**src/rtl/rotor2_fwd_stage_if.sv**
```systemverilog
// rotor2_fwd_stage_if
//   Bundles the stepping controls, letter path and position export of the
//   rotor 2 forward stage.
//   master : drives load/step controls and the entry letter (rotor 1 side)
//   slave  : the rotor stage; returns exit letter, live position and carry
interface rotor2_fwd_stage_if;
    logic       load_en;
    logic [4:0] load_pos;
    logic       key_step;
    logic       step_in;
    logic       in_valid;
    logic [4:0] in;
    logic       out_valid;
    logic [4:0] out;
    logic [4:0] rotate;
    logic       step_out;

    modport master (
        output load_en, load_pos, key_step, step_in, in_valid, in,
        input  out_valid, out, rotate, step_out
    );

    modport slave (
        input  load_en, load_pos, key_step, step_in, in_valid, in,
        output out_valid, out, rotate, step_out
    );
endinterface

```
**src/rtl/rotor2_fwd_stage.sv**
```systemverilog
// rotor2_fwd_stage
//   Forward path of rotor 2 plus its position register and stepping logic.
//   The entry letter is passed through the rotor II wiring and offset by the
//   current position. The position advances on key_step when rotor 1 carries,
//   or on its own while sitting at NOTCH (double-step), and a registered carry
//   pulse is sent to rotor 3 whenever the rotor leaves NOTCH.
// Ports
//   clk    : system clock, rising edge
//   rst_n  : asynchronous active-low reset
//   bus    : rotor2_fwd_stage_if.slave
//            in  : load_en, load_pos[4:0], key_step, step_in, in_valid, in[4:0]
//            out : out_valid, out[4:0] (0 = illegal entry), rotate[4:0], step_out
module rotor2_fwd_stage #(
    parameter int NOTCH       = 4,
    parameter bit DOUBLE_STEP = 1'b1
) (
    input logic               clk,
    input logic               rst_n,
    rotor2_fwd_stage_if.slave bus
);

    logic [4:0] pos;
    logic [4:0] out_q;
    logic       out_valid_q;
    logic       step_out_q;

    logic       at_notch;
    logic       adv;
    logic       legal;
    logic [4:0] wired;
    logic [5:0] sum;
    logic [4:0] letter;

    function automatic logic [4:0] wiring(input logic [4:0] idx);
        logic [4:0] w;
        w = 5'd0;
        case (idx)
            5'd1:  w = 5'd6;
            5'd2:  w = 5'd15;
            5'd3:  w = 5'd11;
            5'd4:  w = 5'd21;
            5'd5:  w = 5'd4;
            5'd6:  w = 5'd1;
            5'd7:  w = 5'd26;
            5'd8:  w = 5'd14;
            5'd9:  w = 5'd17;
            5'd10: w = 5'd16;
            5'd11: w = 5'd24;
            5'd12: w = 5'd23;
            5'd13: w = 5'd2;
            5'd14: w = 5'd10;
            5'd15: w = 5'd9;
            5'd16: w = 5'd5;
            5'd17: w = 5'd8;
            5'd18: w = 5'd3;
            5'd19: w = 5'd13;
            5'd20: w = 5'd19;
            5'd21: w = 5'd7;
            5'd22: w = 5'd12;
            5'd23: w = 5'd18;
            5'd24: w = 5'd25;
            5'd25: w = 5'd20;
            5'd26: w = 5'd22;
            default: w = 5'd0;
        endcase
        return w;
    endfunction

    assign at_notch = (pos == 5'(NOTCH));
    assign adv      = bus.key_step & (bus.step_in | (DOUBLE_STEP & at_notch));

    // Letter path always uses the position held before this edge, so a letter
    // arriving together with a step or a load enciphers at the old position.
    always_comb begin
        legal  = (bus.in != 5'd0) && (bus.in <= 5'd26);
        wired  = wiring(bus.in);
        sum    = {1'b0, wired} + {1'b0, pos};
        letter = 5'd0;
        if (legal) begin
            // A residue of 0 is represented as 26, so only strictly >26 wraps.
            letter = (sum > 6'd26) ? 5'(sum - 6'd26) : 5'(sum);
        end
    end

    always_ff @(posedge clk or negedge rst_n) begin
        if (!rst_n) begin
            pos         <= 5'd0;
            out_q       <= 5'd0;
            out_valid_q <= 1'b0;
            step_out_q  <= 1'b0;
        end else begin
            out_valid_q <= bus.in_valid;
            if (bus.in_valid) begin
                out_q <= letter;
            end

            if (bus.load_en) begin
                // Out-of-range load values are dropped rather than clamped.
                if (bus.load_pos <= 5'd25) begin
                    pos <= bus.load_pos;
                end
                step_out_q <= 1'b0;
            end else if (adv) begin
                pos        <= (pos == 5'd25) ? 5'd0 : pos + 5'd1;
                step_out_q <= at_notch;
            end else begin
                step_out_q <= 1'b0;
            end
        end
    end

    assign bus.rotate    = pos;
    assign bus.out       = out_q;
    assign bus.out_valid = out_valid_q;
    assign bus.step_out  = step_out_q;

endmodule
```
**src/flat_wrapper.sv**
```systemverilog
// flat-port wrapper written by rule: the top's interface ports become plain ports
module rotor2_fwd_stage_flat 
#(
    parameter int NOTCH       = 4,
    parameter bit DOUBLE_STEP = 1'b1
)
  (clk, rst_n, bus_load_en, bus_load_pos, bus_key_step, bus_step_in, bus_in_valid, bus_in, bus_out_valid, bus_out, bus_rotate, bus_step_out);
  rotor2_fwd_stage_if bus_i ();
  input logic clk;
  input logic rst_n;
  input wire logic [$bits(bus_i.load_en)-1:0] bus_load_en;
  input wire logic [$bits(bus_i.load_pos)-1:0] bus_load_pos;
  input wire logic [$bits(bus_i.key_step)-1:0] bus_key_step;
  input wire logic [$bits(bus_i.step_in)-1:0] bus_step_in;
  input wire logic [$bits(bus_i.in_valid)-1:0] bus_in_valid;
  input wire logic [$bits(bus_i.in)-1:0] bus_in;
  output wire logic [$bits(bus_i.out_valid)-1:0] bus_out_valid;
  output wire logic [$bits(bus_i.out)-1:0] bus_out;
  output wire logic [$bits(bus_i.rotate)-1:0] bus_rotate;
  output wire logic [$bits(bus_i.step_out)-1:0] bus_step_out;
  assign bus_i.load_en = bus_load_en;
  assign bus_i.load_pos = bus_load_pos;
  assign bus_i.key_step = bus_key_step;
  assign bus_i.step_in = bus_step_in;
  assign bus_i.in_valid = bus_in_valid;
  assign bus_i.in = bus_in;
  assign bus_out_valid = bus_i.out_valid;
  assign bus_out = bus_i.out;
  assign bus_rotate = bus_i.rotate;
  assign bus_step_out = bus_i.step_out;
  rotor2_fwd_stage #(.NOTCH(NOTCH), .DOUBLE_STEP(DOUBLE_STEP)) u_core (.clk(clk), .rst_n(rst_n), .bus(bus_i));
endmodule
```
**config.mk**
```make
export PLATFORM = asap7
export DESIGN_NAME = rotor2_fwd_stage_flat
export DESIGN_NICKNAME = d
export VERILOG_FILES = /design/src/rtl/rotor2_fwd_stage_if.sv /design/src/rtl/rotor2_fwd_stage.sv /design/src/flat_wrapper.sv
export SDC_FILE = /design/constraint.sdc
export NUM_CORES = 1
export LEC_CHECK = 0
export BUFFER_PORTS_ARGS = -buffer_cell BUFx2_ASAP7_75t_R
export CAP_MARGIN = 30
export CELL_PAD_IN_SITES_DETAIL_PLACEMENT = 0
export CELL_PAD_IN_SITES_GLOBAL_PLACEMENT = 1
export CORE_MARGIN = 1
export CORE_UTILIZATION = 40
export CORNER = WC
export CTS_CLUSTER_DIAMETER = 25
export DETAILED_ROUTE_END_ITERATION = 16
export PLACE_DENSITY = 0.89
export SYNTH_ARGS = -nofsm -noshare
export SYNTH_HDL_FRONTEND = slang
export SYNTH_SLANG_ARGS = --single-unit
```
**constraint.sdc**
```tcl
# times in ps, capacitances in fF
create_clock -name clk -period 680 [get_ports clk]
set_input_delay 68 -clock clk [delete_from_list [all_inputs] [get_ports clk]]
set_output_delay 68 -clock clk [all_outputs]
set_load 3 [all_outputs]
```
== Word-level counts from Yosys, hierarchy flattened ==
Memory sizes are Yosys's and may differ from the RTL's.
Cells that the tools add are included.

* Bits in registers: 12
* ROM bits: 160
* Input port bits: 16
* Output and inout bits: 12
* Logic and storage cells: 28
* Memories: 1

{| class="wikitable"
|+ Memory list
! memory !! words !! bits a word !! read ports !! clocked after Yosys merged registers in !! wr ports !! RTL line !! source
|-
| (no name shown) || 32 || 5 || 1 || 0 || 0 || rotor2_fwd_stage.sv:37 || <nowiki>case (idx)</nowiki>
|}

* $add $sub $neg: 3
* Order comparisons: 3
* Equality and inequality tests: 3
* Multiplexer cells: 8
* Bitwise operators: 2
* Reduce and logical (&&, ||, !) cells: 4

{| class="wikitable"
|+ Operators by type and width
! cell !! count
|-
| 5-bit two-way mux || 6
|-
| 5-bit less-or-equal comparator (second input constant) || 2
|-
| 5-bit by 5-bit adder with 6-bit output || 1
|-
| 6-bit by 5-bit > comparator with 1-bit output (second input constant) || 1
|-
| 5-bit by 1-bit adder with 5-bit output (second input constant) || 1
|-
| 5-bit by 3-bit equality test with 1-bit output (second input constant) || 1
|-
| 5-bit equality test (second input constant) || 1
|-
| 5-bit nonzero test || 1
|-
| 5-bit subtractor (second input constant) || 1
|-
| 1-bit two-way mux || 2
|-
| 2-bit by 1-bit != test with 1-bit output (second input constant) || 1
|-
| 2-bit AND reduction || 1
|-
| 2-bit nonzero test || 1
|-
| 1-bit AND || 1
|-
| 1-bit logical AND || 1
|-
| 1-bit bitwise OR || 1
|}

== Logic depth before layout (Yosys ltp) ==
Gate-level depths: netlist of the first run.

* Depth in word-level cells: 5
* Mapped depth: 13
* Depth with buffers taken out: 11

== Worst setup path before layout of the first run ==
Ideal clock, no wire load.

* Path kind: in2reg
* Start: input bus_in[2]
* End: register u_core.out_q[1] (netlist: u_core.bus.out[1])
* Library setup time: 13.0 ps
* Arrival: 653.0 ps
* Required time: 667.0 ps
* Slack: 14.1 ps
* Stages: 13
* Path buffers: 2
* Path through: BUFx4f > NAND2x1 > OA211x2 > OA22x2 > OA211x2 > BUFx3 > FAx1 > XOR2x2 > XNOR2x2 > AND2x2 > OR3x2 > OA211x2 > AO221x1

* Word-level cells in the longest chain between the ends: 5
* Elaborated cells between the ends (all ways): 9
* Classes of those cells: 2 x add/sub; 2 x order compare; 2 x mux; 2 x reduce/logical; 1 x memory

{| class="wikitable"
|+ RTL lines
! what !! RTL line !! source
|-
| start, declared || flat_wrapper.sv:16 || <nowiki>input wire logic [$bits(bus_i.in)-1:0] bus_in;</nowiki>
|-
| memory read 32 x 5 bit || - ||
|-
| 5-bit by 5-bit adder with 6-bit output || rotor2_fwd_stage.sv:77 || <nowiki>sum = {1'b0, wired} + {1'b0, pos};</nowiki>
|-
| 5-bit subtractor / 6-bit by 5-bit > comparator with 1-bit output (equally long branches) || rotor2_fwd_stage.sv:81 || <nowiki>letter = (sum > 6'd26) ? 5'(sum - 6'd26) : 5'(sum);</nowiki>
|-
| 5-bit two-way mux || rotor2_fwd_stage.sv:81 ||
|-
| 5-bit two-way mux * || rotor2_fwd_stage.sv:79 || <nowiki>if (legal) begin</nowiki>
|-
| end signal, assigned || rotor2_fwd_stage.sv:94 || <nowiki>out_q <= letter;</nowiki>
|-
| end, declared || rotor2_fwd_stage.sv:23 || <nowiki>logic [4:0] out_q;</nowiki>
|}

Every way passes the cells marked *; elsewhere a longest branch is shown, timed or not.
A chain may end at the register's enable or synchronous reset.

== Final worst setup path of the first run ==
Ends and elaborated chain as after synthesis.

==> impl_metrics.ini, run 1 <==
[status]
outcome = completed

[route]
post_drt_via_cell_ratio = 6.45
wl_um = 415
wl_m4_um = 36
wl_m2_um = 154
postRouteAntennaNets = 0
drc = 0
num_vias = 1825
wl_per_cell_um = 1.47
drt_iter0_markers = 27
route.m3.wl_um = 209
first_pass_iters = 3

[setup_path]
reg2reg_depth = 7
crit_end = u_core.bus.out[1]
required_ps = 732
r2r_end = u_core.bus.out[1]
r2r_slack_ps = 140
path_class = input port to flop
critPathMaxFanout = 9
r2r_start = u_core.bus.rotate[1]
startpoint = bus_in[2]
cp-end-kind = flop
crit_arrival_ps = 660
start_kind = input port

[floorplanning]
core_area_um2 = 54.3
start_util_pct = 41.7
die_area_um2 = 90.6
die_h_um = 9.52
row_count = 27
die_w_um = 9.52
ios = 28

[timing]
rsz0062_at_grt = no
tns_ps = 0
layout_setup_ws_ps = 72.7
holdWs_ps = 7.26
finalHoldViolCount = 0
finClkSkew_ps = 4.05
worst_pin_slew_ps = 139
max_slew_margin_pct = 56.4
finalSetupViolations = 0
post-route-period-util_pct = 89.3
max_freq_mhz = 1650
final_max_slew_viol_count = 0
min_period_ps = 607

[cells_and_area]
drive_gt1_share_pct = 40.2
postLayoutCellArea_um2 = 26.4
nets = 248
n_antenna_cell = 0
fill_cells = 288
area_delta_synth_final_pct = 16.8
layout_common_cells = BUFx2 (39), INVx1 (23)
final_common_cell = BUFx2

[clock_network]
cts.path.max_buffers = 2
tritoncts = done
numCtsBuffers = 3
cts_setup_buffers = 0
ctsResizeCount = 0
clock_latency_ps = 60
holdBufCountCts = 0
clk_pin_slew_worst_paths_ps = 32
htreeDepth = 1
cts_root_buf = BUFx2
cts_sinks = 12

[global_route]
grt_max_degree = 14
grtUsageTotal_pct = 5.85
grt_pass1_vias = 1661
grt_pass1_wl_um = 701
grt.overflow.total = 0

[pwr]
total_power_mw = 0.106
ir_worst_vdd_mv = 0.802
leakagePower_nw = 242
power_density_nw_per_um2 = 4020

[min_path]
worstHoldPathType = input port to asynchronous set/reset pin

[logic_synthesis]
netlist_area_um2 = 22.6
synth_cells = 192
ys_warn_count = 1
ys_seq_elements = 12
ys_seq_area_share_pct = 20.1
syn_avg_cell_area_um2 = 0.118
ys_types = 39

[placed_design]
placed_cell_area_um2 = 26.2
gp_congestion = 0.543
hpwl_um = 355
dp_slack_ps = 6.99
port_buffers = 27

[flow_run]
cap_violations = 0
-- cells by family (layout without fill, tap and decap cells) --
logic type / after synthesis / after routing / synth area share (%)
XOR/XNOR: 8 / 8 / 5.67
adder cells (fa/ha/maj): 4 / 4 / 2.64
flip-flops: 12 / 12 / 20.1
AO/OA/AOI/OAI: 65 / 65 / 35.1
buffers and inverters: 38 / 64 / 10.2
AND/OR/NAND/NOR: 64 / 64 / 26.1
other: 1 / 12 / 0.193
-- worst min path at each step --
stage,startpoint,to,slack [ps]
2_1_floorplan,rst_n,u_core.bus.out[0],40
3_3_place_gp,rst_n,u_core.bus.out[3],80
3_5_place_dp,rst_n,u_core.bus.out[2],80
4_1_cts,rst_n,u_core.bus.rotate[2],8
5_1_grt,rst_n,u_core.bus.out[2],6
6_report,rst_n,u_core.bus.out[2],7
-- layout make-up --
type	instances	area, um2	share of cell area [%]
Sequential cell	12	4.55	17.2
Tap cell	54	1.57	5.96
Multi-Input combinational cell	141	15.7	59.5
Clock buffer	3	0.219	0.827
Timing Repair Buffer	37	2.77	10.5
Tie cell	12	0.525	1.99
Inverter	24	1.06	4.03
-- flip-flops by register name, indices dropped and copies added, names as in the netlist --
register / count
u_core.bus.out_valid: 1
u_core.bus.rotate: 5
u_core.bus.step_out: 1
u_core.bus.out: 5
-- worst max-delay path, stage by stage --
cell and delay (ps):
BUFx2 31, BUFx2 53, NAND2x1 29, OA22x2 43, OA211x2 57, FAx1 63, XOR2x2 57, XNOR2x2 61
AND2x2 33, OR3x2 63, OA211x2 53, AO221x1 47
-- where the power goes --
part	switching, mW	internal (mW)
sequential	0.00424	0.0209
combinational	0.0363	0.0358
clock	0.00508	0.00354
total	0.0456	0.0603
-- metrics by stage --
stage | utilization (%) | instances
after floorplan | - | 203
after global placement | 48.3 | 280
after detailed placement | 48.3 | 280
after CTS | 48.7 | 283
after global routing | 48.7 | 283
final | 48.7 | 283
-- routing by layer --
| layer | global-route usage (%) | share of wire [%] | vias up |
|---|---|---|---|
| M6 | 0 | 0 | 0 |
| M3 | 12.4 | 50 | 90 |
| M5 | 1.82 | 3.6 | 0 |
| M1 | - | - | 751 |
| M4 | 1.33 | 8.7 | 17 |
| M7 | 0 | 0 | - |
| M2 | 12.7 | 37 | 967 |
-- synthesized netlist by cell type --
master / instances / area share, %
OR2x2: 5 / 1.9
AO21x1: 12 / 4.6
TIEHIx1: 1 / 0.19
NOR2x1: 9 / 3.5
OR3x2: 1 / 0.45
XOR2x2: 3 / 2.1
OR4x1: 5 / 2.3
AOI21x1: 6 / 3.1
AO31x2: 1 / 1.0
AO22x1: 4 / 2.3
NOR3x1: 1 / 0.71
BUFx2: 9 / 2.9
AOI211x1: 1 / 0.77
FAx1: 1 / 0.90
AND5x1: 1 / 0.52
OAI21x1: 5 / 2.6
OA22x2: 2 / 1.3
BUFx4f: 1 / 0.52
AO21x2: 1 / 0.45
AO32x1: 6 / 3.1
XNOR2x2: 5 / 3.5
AO221x1: 3 / 1.9
AO211x2: 2 / 2.1
AND2x2: 12 / 4.6
INVx1: 23 / 4.4
AND3x1: 9 / 3.5
AOI22x1: 4 / 2.6
NAND2x1: 8 / 3.1
MAJx2: 3 / 1.7
NAND3x1: 1 / 0.71
BUFx6f: 2 / 1.3
OR3x1: 9 / 3.5
OAI22x1: 2 / 1.3
BUFx3: 2 / 0.77
AND4x1: 3 / 1.4
INVx2: 1 / 0.26
DFFASRHQNx1: 12 / 20
OA211x2: 12 / 6.2
OA21x2: 4 / 1.8
Power figures use the tool's default switching activity.
==> run 2, diff against run 1 <==
ABC_AREA = 1   (was unset)
CORE_UTILIZATION = 48   (was 40)
PLACE_DENSITY = 0.95   (was 0.89)
clock period = 720 ps   (was 680 ps; I/O delays follow)
==> impl_metrics.ini, run 2 <==
[logic_synthesis]
ys_seq_area_share_pct = 18.2
synthFlopType = DFFASRHQNx1
syn_avg_cell_area_um2 = 0.113
ys_types = 32
ys_warn_count = 1
ys_seq_elements = 12
ys_async_sr_fraction_pct = 100
synth_cells = 222
netlist_area_um2 = 25.0
synth_top_area_share_pct = 18.2
synth_commonest_cells = INVx1 (34), AOI21x1 (26), NAND2x1 (26), NOR2x1 (22), OAI21x1 (21)
synth_top_area_cell = DFFASRHQNx1
synthTopCellsByArea = DFFASRHQNx1 (18%), AOI21x1 (12%), OAI21x1 (9.8%)
yosysMostFrequentCell = INVx1

[timing]
max_slew_margin_pct = 52.9
worst_pin_slew_ps = 151
layout_setup_ws_ps = 97.4
rsz0062_at_grt = no
min_period_ps = 623
finalSetupViolations = 0
max_freq_mhz = 1610
holdWs_ps = 9.19
post-route-period-util_pct = 86.5
final_max_slew_viol_count = 0
tns_ps = 0
finalHoldViolCount = 0
finClkSkew_ps = 3.69

[status]
outcome = completed

[flow_run]
cap_violations = 0

[route]
route.m3.wl_um = 200
wl_um = 419
wl_m4_um = 37
first_pass_iters = 2
drc = 0
postRouteAntennaNets = 0
wl_m2_um = 168
post_drt_via_cell_ratio = 5.94
drt_iter0_markers = 38
num_vias = 1840
wl_per_cell_um = 1.35

[setup_path]
slowest_stage = FAx1
required_ps = 750
critPathMaxFanout = 13
cpPeakStageDelay_ps = 93
path_cells = BUFx2 > INVx1 > NOR2x1 > NOR2x1 > NAND2x1 > AOI21x1 > OAI21x1 > FAx1 > INVx1 > AOI21x1 > AOI21x1 > AOI21x1 > AOI21x1 > XOR2x1 > OAI21x1
crit_top_cell = AOI21x1
cp_num_buf_inv = 3
crit_family = compound AO/OA/AOI/OAI gates
r2r_slack_ps = 164
path_class = input port to flop
cp-end-kind = flop
start_kind = input port
crit_arrival_ps = 653

[clock_network]
cts_root_buf = BUFx2
holdBufCountCts = 0
tritoncts = done
numCtsBuffers = 3
clk_pin_slew_worst_paths_ps = 34
cts_sinks = 12
htreeDepth = 1
cts.path.max_buffers = 2
ctsResizeCount = 0
clock_latency_ps = 61
cts_setup_buffers = 0

[placed_design]
dp_slack_ps = 28.3
hpwl_um = 366
port_buffers = 27
gp_congestion = 0.525

[global_route]
grt_pass1_vias = 1695
grt_pass1_wl_um = 729
grtUsageTotal_pct = 6.32
grt_max_degree = 14
grt.overflow.total = 0

[pwr]
pwr-share-clk_pct = 11.0
ir_worst_vdd_mv = 0.860
leakagePower_nw = 259
p_int_mw = 0.0561
power_density_nw_per_um2 = 3860
combPwrFrac_pct = 67.5
switching_power_mw = 0.0531
power_frac_seq_pct = 21.5
swShare_pct = 48.5

[floorplanning]
core_area_um2 = 50.4
row_count = 26
start_util_pct = 49.7
die_w_um = 9.22
die_area_um2 = 85.0
die_h_um = 9.22
ios = 28

[cells_and_area]
fill_cells = 307
n_antenna_cell = 0
drive_gt1_share_pct = 28.3
nets = 276
final_core_utilization_pct = 56.2
layout_common_cells = INVx1 (34), BUFx2 (32), NAND2x1 (26), AOI21x1 (26), NOR2x1 (22)
final_common_cell = INVx1
area_delta_synth_final_pct = 13.3

[min_path]
worstHoldPathType = input port to asynchronous set/reset pin
## run 2: changes by cell type in the layout (fill, tap and decap cells not counted), sizes merged, moves of 11 or more
cell	change
AOI21	+20
INV	+19
NAND2	+21
NOR2	+18
OA211	-11
OAI21	+16
## run 2: final cells by class
| type | count | area [um2] | area share (%) |
|---|---|---|---|
| Timing Repair Buffer | 29 | 2.11 | 7.46 |
| Sequential cell | 12 | 4.55 | 16.0 |
| Inverter | 43 | 2.22 | 7.81 |
| Tap cell | 52 | 1.52 | 5.35 |
| Tie cell | 12 | 0.525 | 1.85 |
| Multi-Input combinational cell | 158 | 17.0 | 60.1 |
| Clock buffer | 4 | 0.394 | 1.39 |
## run 2: worst paths after layout
kind / start / cells after the start / to
setup / recovery: bus_in[1] / 15 / u_core.bus.out[1]
hold / removal: rst_n / 1 / u_core.bus.out[2]
setup reg to reg: u_core.bus.rotate[0] / 12 / u_core.bus.out[2]
hold reg to reg: u_core.bus.out[4] / 3 / u_core.bus.out[4]
max in group asynchronous: rst_n / 1 / u_core.bus.rotate[3]
min in group clk: bus_in_valid / 1 / u_core.bus.out_valid
## run 2: cells by family after synthesis
logic type / share of synthesized area (%)
adder cells (fa/ha/maj): 0.815
other: 0.175
buffers and inverters: 13.6
AO/OA/AOI/OAI: 31.5
flip-flops: 18.2
XOR/XNOR: 4.54
AND/OR/NAND/NOR: 31.2
## run 2: worst reg2reg max path, delay by kind of cell, from the launching register on
kind,cells,stage delay (ps)
AO/OA/AOI/OAI,6,156
flip-flops,1,128
buffers and inverters,3,104
adder cells (fa/ha/maj),1,98
AND/OR/NAND/NOR,2,42
## run 2: routing by layer
metal / vias up / part of all wire, % / global-route usage [%]
M7: - / 0 / 0
M1: 768 / - / -
M5: 0 / 3.1 / 1.69
M3: 94 / 48 / 11.9
M4: 19 / 8.8 / 2.14
M6: 0 / 0 / 0
M2: 959 / 40 / 15.0
## run 2: metrics by stage
stage	power, mW	cells	area, um2
after floorplan	0.0878	233	25.5
after global placement	0.0979	306	28.0
after detailed placement	0.0983	306	28.0
final	0.109	310	28.4
after global routing	0.114	310	28.4
after CTS	0.110	310	28.4
## run 2: power by group through the flow
stage               combinational, mW  sequential [mW]  clock, mW
finish                         0.0738           0.0235     0.0121
global route                   0.0779           0.0239     0.0126
CTS                            0.0744           0.0236     0.0120
detailed placement             0.0744           0.0239          0
global placement               0.0740           0.0240          0
floorplan                      0.0658           0.0219          0
==> run 3, diff against run 2 <==
CORE_UTILIZATION = 45   (was 48)
PLACE_DENSITY = 0.94   (was 0.95)
REMOVE_ABC_BUFFERS = 1   (was unset)
==> impl_metrics.ini, run 3 (synthesized netlist as in run 2, its figures left out) <==
[global_route]
grt.overflow.total = 0
grtUsageTotal_pct = 6.70
grtUsagem4_pct = 1.85
use_m2_pct = 14.9
grt_busiest_layer = M2
use_m3_pct = 13.9
grt_max_degree = 14
grt_pass1_vias = 1826
grt_pass1_wl_um = 784

[floorplanning]
die_h_um = 9.46
ios = 28
die_area_um2 = 89.5
core_area_um2 = 53.9
die_w_um = 9.46
start_util_pct = 46.4
row_count = 27

[route]
postRouteAntennaNets = 0
drt_iter0_markers = 38
drc = 0
num_vias = 1796
wl_per_cell_um = 1.41
wl_um = 437
post_drt_via_cell_ratio = 5.77
first_pass_iters = 4

[clock_network]
tritoncts = done
cts_root_buf = BUFx2
clock_latency_ps = 61
numCtsBuffers = 3
cts_sinks = 12
cts_setup_buffers = 0
cts.path.max_buffers = 2
ctsResizeCount = 0
htreeDepth = 1
holdBufCountCts = 0
clk_pin_slew_worst_paths_ps = 36

[setup_path]
crit_arrival_ps = 650
r2r_start = u_core.bus.rotate[0]
reg2reg_depth = 12
cp-end-kind = flop
crit_end = u_core.bus.out[1]
startpoint = bus_in[1]
r2r_slack_ps = 111
path_class = input port to flop
critPathMaxFanout = 13
required_ps = 751
start_kind = input port
r2r_end = u_core.bus.out[2]

[cells_and_area]
area_delta_synth_final_pct = 13.2
nets = 275
postLayoutCellArea_um2 = 28.3
fill_cells = 311
final_common_cell = INVx1
n_antenna_cell = 0
layout_common_cells = INVx1 (34), BUFx2 (31), NAND2x1 (26), AOI21x1 (26), NOR2x1 (22)
drive_gt1_share_pct = 28.0

[status]
outcome = completed

[pwr]
power_density_nw_per_um2 = 3870
total_power_mw = 0.110
ir_worst_vdd_mv = 0.869
leakagePower_nw = 258

[timing]
finalSetupViolations = 0
tns_ps = 0
max_slew_margin_pct = 55.7
holdWs_ps = 7.99
finClkSkew_ps = 3.78
final_max_slew_viol_count = 0
post-route-period-util_pct = 85.9
worst_pin_slew_ps = 142
rsz0062_at_grt = no
min_period_ps = 618
max_freq_mhz = 1620
finalHoldViolCount = 0

[placed_design]
port_buffers = 27
placed_cell_area_um2 = 27.9
gp_congestion = 0.536
hpwl_um = 384

[flow_run]
cap_violations = 0

[min_path]
worstHoldPathType = input port to flop
holdPathStages = 1
-- run 3: cell types whose count changed in the layout (fill, tap and decap cells not counted) --
cell / change
BUFx2: -1
-- run 3: power by group --
| group | total (mW) | internal [mW] | switching [mW] |
|---|---|---|---|
| Combinational | 0.0740 | 0.0295 | 0.0443 |
| Clock | 0.0123 | 0.00696 | 0.00529 |
| Sequential | 0.0234 | 0.0195 | 0.00390 |
-- run 3: worst min-delay path by stage --
stage                            start                   end  slack (ps)
after floorplan                  rst_n     u_core.bus.out[0]          44
after global routing      bus_in_valid  u_core.bus.out_valid           5
after CTS                 bus_in_valid  u_core.bus.out_valid           7
after detailed placement  bus_in_valid  u_core.bus.out_valid          81
final                     bus_in_valid  u_core.bus.out_valid           8
after global placement    bus_in_valid  u_core.bus.out_valid          81
-- run 3: cell type report --
type | instances | area, um2 | area share (%)
Sequential cell | 12 | 4.55 | 16.0
Tie cell | 12 | 0.525 | 1.85
Inverter | 43 | 2.22 | 7.82
Tap cell | 54 | 1.57 | 5.56
Clock buffer | 4 | 0.394 | 1.39
Timing Repair Buffer | 28 | 2.04 | 7.20
Multi-Input combinational cell | 158 | 17.0 | 60.1
-- run 3: routing by layer --
metal  vias to the layer above  wire length, um
M1                         765                -
M2                         941              169
M3                          69              223
M4                          21               26
M5                           0               17
M6                           0                0
M7                           -                0
-- run 3: critical path, cell delays in order --
cell and delay [ps]:
BUFx2 64, INVx1 44, NOR2x1 34, NOR2x1 24, NAND2x1 22, AOI21x1 20
OAI21x1 41, FAx1 92, INVx1 40, AOI21x1 29, AOI21x1 23, AOI21x1 42
AOI21x1 36, XOR2x1 45, OAI21x1 19
-- run 3: stage by stage --
step                utilization (%)  worst slack, ps  cells
finish                         52.6              102    311
global route                   52.6             64.7    311
CTS                            52.6              102    311
detailed placement             51.8             31.0    307
global placement               51.8             45.4    307
floorplan                         -             70.8    225
